**src/rtl/dmem_lsu.sv**
```systemverilog
// dmem_lsu: byte/half/word load-store unit in front of a 32-bit,
// single-write-enable synchronous data memory (sub-word stores use RMW).
module dmem_lsu #(
    parameter int ADDR_W = 13
) (
    input  logic              i_clk,
    input  logic              i_rst_n,
    input  logic              i_req_valid,
    output logic              o_req_ready,
    input  logic              i_req_we,
    input  logic [ADDR_W+1:0] i_req_addr,
    input  logic [1:0]        i_req_size,
    input  logic              i_req_unsigned,
    input  logic [31:0]       i_req_wdata,
    output logic              o_rsp_valid,
    output logic [31:0]       o_rsp_rdata,
    output logic              o_rsp_err,
    output logic              o_mem_wren,
    output logic [ADDR_W-1:0] o_mem_addr,
    output logic [31:0]       o_mem_wdata,
    input  logic [31:0]       i_mem_rdata
);
    localparam logic [2:0] S_IDLE = 3'd0;
    localparam logic [2:0] S_RD   = 3'd1;
    localparam logic [2:0] S_CAP  = 3'd2;
    localparam logic [2:0] S_WR   = 3'd3;
    localparam logic [2:0] S_RESP = 3'd4;

    logic [2:0]        state_q, state_d;
    logic              we_q, we_d;
    logic [1:0]        size_q, size_d;
    logic              uns_q, uns_d;
    logic [1:0]        lane_q, lane_d;
    logic [31:0]       wdata_q, wdata_d;
    logic              ready_q, ready_d;
    logic              rsp_valid_q, rsp_valid_d;
    logic [31:0]       rsp_rdata_q, rsp_rdata_d;
    logic              rsp_err_q, rsp_err_d;
    logic              wren_q, wren_d;
    logic [ADDR_W-1:0] addr_q, addr_d;
    logic [31:0]       mem_wdata_q, mem_wdata_d;

    logic              req_err;
    logic [4:0]        shamt;
    logic [15:0]       lane_data;
    logic [31:0]       lane_mask;
    logic [31:0]       load_val;
    logic [31:0]       merged;

    always_comb begin
        req_err = (i_req_size == 2'b11)
                | ((i_req_size == 2'b01) & i_req_addr[0])
                | ((i_req_size == 2'b10) & (|i_req_addr[1:0]));
    end

    // Lane extraction and merge share one shift; aligned halves have lane[0]=0.
    always_comb begin
        shamt     = {lane_q, 3'b000};
        lane_data = 16'(i_mem_rdata >> shamt);
        unique case (size_q)
            2'b00: begin
                lane_mask = 32'h0000_00FF << shamt;
                load_val  = {{24{~uns_q & lane_data[7]}}, lane_data[7:0]};
            end
            2'b01: begin
                lane_mask = 32'h0000_FFFF << shamt;
                load_val  = {{16{~uns_q & lane_data[15]}}, lane_data};
            end
            default: begin
                lane_mask = 32'hFFFF_FFFF;
                load_val  = i_mem_rdata;
            end
        endcase
        merged = (i_mem_rdata & ~lane_mask) | ((wdata_q << shamt) & lane_mask);
    end

    always_comb begin
        state_d     = state_q;
        we_d        = we_q;
        size_d      = size_q;
        uns_d       = uns_q;
        lane_d      = lane_q;
        wdata_d     = wdata_q;
        rsp_rdata_d = rsp_rdata_q;
        rsp_err_d   = rsp_err_q;
        addr_d      = addr_q;
        mem_wdata_d = mem_wdata_q;
        rsp_valid_d = 1'b0;
        wren_d      = 1'b0;
        unique case (state_q)
            S_IDLE: begin
                if (i_req_valid && ready_q) begin
                    we_d        = i_req_we;
                    size_d      = i_req_size;
                    uns_d       = i_req_unsigned;
                    lane_d      = i_req_addr[1:0];
                    wdata_d     = i_req_wdata;
                    rsp_rdata_d = '0;
                    rsp_err_d   = req_err;
                    if (req_err) begin
                        state_d     = S_RESP;
                        rsp_valid_d = 1'b1;
                    end else begin
                        addr_d = i_req_addr[ADDR_W+1:2];
                        if (i_req_we && (i_req_size == 2'b10)) begin
                            state_d     = S_WR;
                            wren_d      = 1'b1;
                            mem_wdata_d = i_req_wdata;
                        end else begin
                            state_d = S_RD;
                        end
                    end
                end
            end
            S_RD: state_d = S_CAP;
            S_CAP: begin
                if (we_q) begin
                    state_d     = S_WR;
                    wren_d      = 1'b1;
                    mem_wdata_d = merged;
                end else begin
                    state_d     = S_RESP;
                    rsp_valid_d = 1'b1;
                    rsp_rdata_d = load_val;
                end
            end
            S_WR: begin
                state_d     = S_RESP;
                rsp_valid_d = 1'b1;
            end
            default: state_d = S_IDLE;
        endcase
        ready_d = (state_d == S_IDLE);
    end

    always_ff @(posedge i_clk or negedge i_rst_n) begin
        if (!i_rst_n) begin
            state_q     <= S_IDLE;
            we_q        <= 1'b0;
            size_q      <= 2'b00;
            uns_q       <= 1'b0;
            lane_q      <= 2'b00;
            wdata_q     <= '0;
            ready_q     <= 1'b1;
            rsp_valid_q <= 1'b0;
            rsp_rdata_q <= '0;
            rsp_err_q   <= 1'b0;
            wren_q      <= 1'b0;
            addr_q      <= '0;
            mem_wdata_q <= '0;
        end else begin
            state_q     <= state_d;
            we_q        <= we_d;
            size_q      <= size_d;
            uns_q       <= uns_d;
            lane_q      <= lane_d;
            wdata_q     <= wdata_d;
            ready_q     <= ready_d;
            rsp_valid_q <= rsp_valid_d;
            rsp_rdata_q <= rsp_rdata_d;
            rsp_err_q   <= rsp_err_d;
            wren_q      <= wren_d;
            addr_q      <= addr_d;
            mem_wdata_q <= mem_wdata_d;
        end
    end

    assign o_req_ready = ready_q;
    assign o_rsp_valid = rsp_valid_q;
    assign o_rsp_rdata = rsp_rdata_q;
    assign o_rsp_err   = rsp_err_q;
    assign o_mem_wren  = wren_q;
    assign o_mem_addr  = addr_q;
    assign o_mem_wdata = mem_wdata_q;
endmodule

```
**config.mk**
```make
export PLATFORM = asap7
export DESIGN_NAME = dmem_lsu
export DESIGN_NICKNAME = d
export VERILOG_FILES = /design/src/rtl/dmem_lsu.sv
export SDC_FILE = /design/constraint.sdc
export NUM_CORES = 1
export LEC_CHECK = 0
export BUFFER_PORTS_ARGS = -buffer_cell BUFx3_ASAP7_75t_R
export CORE_ASPECT_RATIO = 1.1
export CORE_MARGIN = 1.2
export CORE_UTILIZATION = 30
export CORNER = TC
export CTS_CLUSTER_DIAMETER = 8
export DETAILED_ROUTE_END_ITERATION = 10
export PLACE_DENSITY = 0.53
export SKIP_CTS_REPAIR_TIMING = 1
export SLEW_MARGIN = 40
export SYNTH_ARGS = -nofsm -noshare
export SYNTH_HDL_FRONTEND = slang
export SYNTH_SLANG_ARGS = --single-unit
```
**constraint.sdc**
```tcl
# times in ps, capacitances in fF
create_clock -name i_clk -period 340 [get_ports i_clk]
set_input_delay 17 -clock i_clk [delete_from_list [all_inputs] [get_ports i_clk]]
set_output_delay 17 -clock i_clk [all_outputs]
set_load 2 [all_outputs]
```
# After elaboration in Yosys (flattened, before gate mapping)
# Cells that the tools add are included.
totals:
  regBits: 122
classes:
  bitwise_logic: 12
  n_eq_ne: 12
  n_reduce_logical: 11
  shifts: 4
  mux: 24
op_table:
  columns: ["operator", "n"]
  rows:
  - ["$pmux 32 s2", 4]
  - ["$mux 32", 6]
  - ["$and 32x32->32", 2]
  - ["$not 32->32", 1]
  - ["$or 32x32->32", 1]
  - ["$shl 16x5->32 const A", 1]
  - ["$shl 32x5->32", 1]
  - ["$shl 8x5->32 const A", 1]
  - ["$shr 32x5->16", 1]
  - ["$pmux 3 s4", 1]
  - ["$ne 2x2->1 const B", 5]
  - ["$mux 3", 3]
  - ["$mux 1", 7]
  - ["$eq 3x2->1 const B", 2]
  - ["$logic_not 3->1", 2]
  - ["$reduce_and 3->1", 2]
  - ["$reduce_and 5->1", 1]
  - ["$and 1x1->1", 4]
  - ["$eq 2x1->1 const B", 2]
  - ["$eq 2x2->1 const B", 2]
  - ["$eq 3x1->1 const B", 1]
  - ["$pmux 1 s3", 1]
  - ["$logic_and 1x1->1", 2]
  - ["$logic_not 2->1", 1]
  - ["other kinds (7)", 9]

# Longest topological paths before layout
logic_depth:
  word_depth: 8
  ltp_mapped: 8
  mapped_depth_nobuf: 6

# Least setup slack after synthesis
# Ideal clock, no wire load.
synth_timing:
  kind: "reg-to-reg"
  from: "reg, netlist name o_rsp_valid"
  to: "reg mem_wdata_q[10], in the netlist o_mem_wdata[10]"
  arrival_ps: 271.3
  stages_incl_launch_ff: 8
  setup_slack_ps: 49.9
  required_time_ps: 321.2
  setup_ps: 18.8
  cell_sequence: "DFFASRHQNx1 -> INVx2 -> OR4x1 -> OA22x2 -> INVx3 -> BUFx3 -> OA211x2 -> AO21x2"
synth_rtl:
  columns: ["element", "line_no", "text"]
  rows:
  - ["end signal: assignment", "164", "mem_wdata_q <= mem_wdata_d;"]
  - ["end: declaration", "41", "logic [31:0] mem_wdata_q, mem_wdata_d;"]

# Worst setup path after layout
layout_timing:
  from: "reg lane_q[1]"
  to: "reg rsp_rdata_q[20], in the netlist o_rsp_rdata[20]"
layout_between:
  elab_chain_cells: 5
  elab_cells_between_ends: 6
  classes_between: "1 x shift; 3 x mux; 2 x bitwise"
layout_lines:
  columns: ["element", "line_no", "text"]
  rows:
  - ["start: declaration", "33", "logic [1:0] lane_q, lane_d;"]
  - ["start signal: assignment", "156", "lane_q <= lane_d;"]
  - ["$shr 32x5->16 *", "59", "lane_data = 16'(i_mem_rdata >> shamt);"]
  - ["$and 1x1->1, on equally long branches", "67, 63", null]
  - ["$pmux 32 s2 *", "60", "unique case (size_q)"]
  - ["$mux 32 *", "117", "if (we_q) begin"]
  - ["$pmux 32 s2 *", "90", "unique case (state_q)"]
  - ["end signal: assignment", "160", "rsp_rdata_q <= rsp_rdata_d;"]
  - ["end: declaration", "37", "logic [31:0] rsp_rdata_q, rsp_rdata_d;"]
# Mark *: on every way between the ends. The rest lies on a longest branch, timed or not. The select of a mux whose other input is x is not followed.
# A chain may end at the register's enable or synchronous reset.

==> reports/metrics.yaml <==
detailed_routing:
  ant_nets: 0
  vias: 9220
  dr.pass1.iters: 5
  detail_route.vias_per_cell: 6.60
  drc: 0
  drtIter0Drc: 344
  wl_m2_mm: 1.28
  wl_per_cell_um: 2.28
  wirelength_mm: 3.19
  m3_length_mm: 1.54
  wl_m4_um: 278
yosys:
  yosysWarningCount: 1
  yosys.cell_types.count: 34
  synth_top_area_share_pct: 45.0
  syn_area_um2: 102
  synthTopCellsByArea: "DFFASRHQNx1 (45%), AO21x1 (8.0%), OA211x2 (5.5%), INVx1 (5.1%), NAND2x1 (4.0%)"
  avgSynthCellArea_um2: 0.138
  synth_cells: 739
  ys_seq_area_share_pct: 45.0
  yosysTopAreaCell: "DFFASRHQNx1"
  synth_seq_cells: 121
floorplanning:
  dieHeight_um: 21.7
  die_w_um: 20.0
  boundaryPins: 167
  start_util_pct: 30.4
  coreArea_um2: 335
  rows: 71
  die-area_um2: 434
power_and_ir_drop:
  p_per_area_nw_per_um2: 18400
  p_seq_share_pct: 27.8
  pwr-share-comb_pct: 55.6
  internal_power_uw: 1630
  ir_drop_mv: 5.14
  p_leak_uw: 0.111
  swShare_pct: 39.1
  power_switching_uw: 1050
  clock_power_share_pct: 16.6
sta:
  rsz0062_at_grt: "no"
  tns_ps: 0
  fmax_mhz: 3150
  hold_viol_final: 7
  drv_slew: 0
  fin_crit_ps: 317
  relSlewSlack_pct: 34.3
  finalSetupViolations: 0
  skew_ps: 6.44
  finalCritPeriodShare_pct: 93.3
  tightest_slew_ps: 210
  holdWs_ps: -17.3
setup_path:
  worstSetupStartpointType: "flop"
  endpoint_kind: "flop"
  required_ps: 406
  cp_data_arrival_time_ps: 383
  max_stage_delay_ps: 65
  crit_slowest_cell: "DFFASRHQNx1"
  path_class: "flop to flop"
  cp_max_fo: 16
  worstPathCellList: "INVx1 -> BUFx3 -> OA211x2 -> OAI21x1 -> AND5x2 -> AO221x1 -> BUFx2"
placed_design:
  dpl.hpwl_mm: 2.26
  numPortBuffers: 166
  gp_congestion: 0.569
global_routing:
  overflow: 0
  grt_max_degree: 49
  grt_pass1_vias: 7161
  grt.total_usage_pct: 8.31
  grt_pass1_wl_mm: 4.44
finish:
  area_growth_syn_to_layout_pct: 43.2
  fill_cells: 1816
  nets: 1330
  final_util_pct: 43.5
  antennaDiodeCount: 0
  drive_above_1_share_pct: 48.8
outcome:
  violations: "negative hold slack"
  status: "finished, violations left"
job:
  max_cap_viol_count: 0
clocking:
  cts_tree: "built"
  clock_sink_count: 121
  clockBufferDepth: 2
  insertion_delay_ps: 86
  cts_buffers: 17
  clockRootBuffer: "BUFx4"
  cts.clk_slew.worst_paths_ps: 15
  cts-htree-levels: 4
min_path:
  hp-class: "input port to flop"
critical path, delay by kind of cell, from the launching register on:
family,cells,cell delay (ps)
simple gates,1,61
flops,1,65
compound gates,3,98
buf+inv,3,72
cell type report:
class	count	area [um^2]	area share (%)
clock buffers	19	3.75	2.57
multi-input cells	439	45.9	31.5
repair buffers	422	34.1	23.4
well taps	142	4.14	2.84
tie cells	121	5.29	3.63
clock inverters	12	1.33	0.910
flip-flops and latches	121	45.9	31.5
inverters	122	5.39	3.70
worst paths after layout:
| path | start | endpoint | slack (ps) | depth (start not counted) |
|---|---|---|---|---|
| worst max-delay path | lane_q[1]$_DFFE_PN0P_ | o_rsp_rdata[20]$_DFFE_PN0P_ | 23 | 7 |
| worst min-delay path | i_mem_rdata[14] | o_rsp_rdata[14]$_DFFE_PN0P_ | -17 | 3 |
| worst max register to register | lane_q[1]$_DFFE_PN0P_ | o_rsp_rdata[20]$_DFFE_PN0P_ | 23 | 7 |
| worst min register to register | o_rsp_rdata[5]$_DFFE_PN0P_ | o_rsp_rdata[5]$_DFFE_PN0P_ | 68 | 2 |
| max in group asynchronous | i_rst_n | o_rsp_err$_DFFE_PN0P_ | 236 | 5 |
| min in group asynchronous | i_rst_n | o_mem_wdata[6]$_DFFE_PN0P_ | 8 | 5 |
cells by family (layout without fill, tap and decap cells):
| logic type | count (synthesis) | count (layout) | share of synthesized area (%) |
|---|---|---|---|
| compound gates | 275 | 275 | 30.7 |
| buf+inv | 178 | 575 | 9.81 |
| simple gates | 164 | 164 | 14.4 |
| flops | 121 | 121 | 45.0 |
| other cells | 1 | 121 | 0.0430 |
stage by stage:
stage / cell area (um^2) / power (uW) / instances / hold WS (ps) / setup slack, ps
CTS: 129 / 2570 / 1164 / -54.2 / 30.6
floorplan: 107 / 1800 / 859 / -9.67 / 49.9
detailed placement: 124 / 2130 / 1133 / 40.5 / 35.2
finish: 146 / 2690 / 1398 / -17.3 / 22.7
global route: 146 / 2800 / 1398 / -21.7 / 12.8
global placement: 124 / 2120 / 1133 / 40.2 / 37.7
cell usage after synthesis:
cell and number:
DFFASRHQNx1 121, INVx1 119, AO21x1 93, OA211x2 48
NAND2x1 47, BUFx2 45, NOR2x1 40, AND2x2 35
AO221x1 25, OA21x2 20, OA22x2 17, AO32x1 16
OAI21x1 16, AND3x1 15, OR3x1 13, AO21x2 12
AOI21x1 9, AO222x2 8, OR2x2 8, BUFx3 7
OA222x2 6, AOI211x1 3, BUFx6f 3, INVx2 2
OR4x1 2, AND4x1 1, AND5x1 1, AND5x2 1
AOI22x1 1, BUFx12f 1, INVx3 1, NOR2x2 1
OA31x2 1, TIEHIx1 1
cell usage in the layout (no fill, tap or decap), types with 12 or more instances in the layout:
cell type,count
DFFASRHQNx1,121
AO32x1,16
AND2x2,35
BUFx2,234
BUFx3,177
AO21x2,12
OA22x2,17
BUFx10,17
AO221x1,25
INVx1,119
AND3x1,15
NOR2x1,40
AO21x1,93
OR3x1,13
NAND2x1,47
OAI21x1,16
TIEHIx1,121
OA21x2,20
OA211x2,48
state kept, by name, indices dropped and copies added, names as in the netlist:
| signal | cells |
|---|---|
| we_q | 1 |
| o_rsp_err | 1 |
| uns_q | 1 |
| o_req_ready | 1 |
| o_mem_wren | 1 |
| size_q | 2 |
| state_q | 2 |
| o_mem_wdata | 32 |
| o_rsp_valid | 1 |
| o_rsp_rdata | 32 |
| o_mem_addr | 13 |
| wdata_q | 32 |
| lane_q | 2 |
layer usage:
| metal | up-vias | share of wire, % | track usage, % |
|---|---|---|---|
| M1 | 3446 | - | - |
| M4 | 110 | 8.7 | 3.28 |
| M6 | 0 | 0 | 0 |
| M7 | - | 0 | 0 |
| M2 | 5117 | 40 | 19.5 |
| M5 | 2 | 3.1 | 2.55 |
| M3 | 545 | 48 | 15.4 |
power by group through the flow:
stage	logic (uW)	registers, uW	clock network [uW]
floorplan	1060	735	0
global placement	1360	756	0
detailed placement	1370	755	0
CTS	1370	748	453
global route	1570	757	468
finish	1490	747	446
Power figures use the tool's default switching activity.
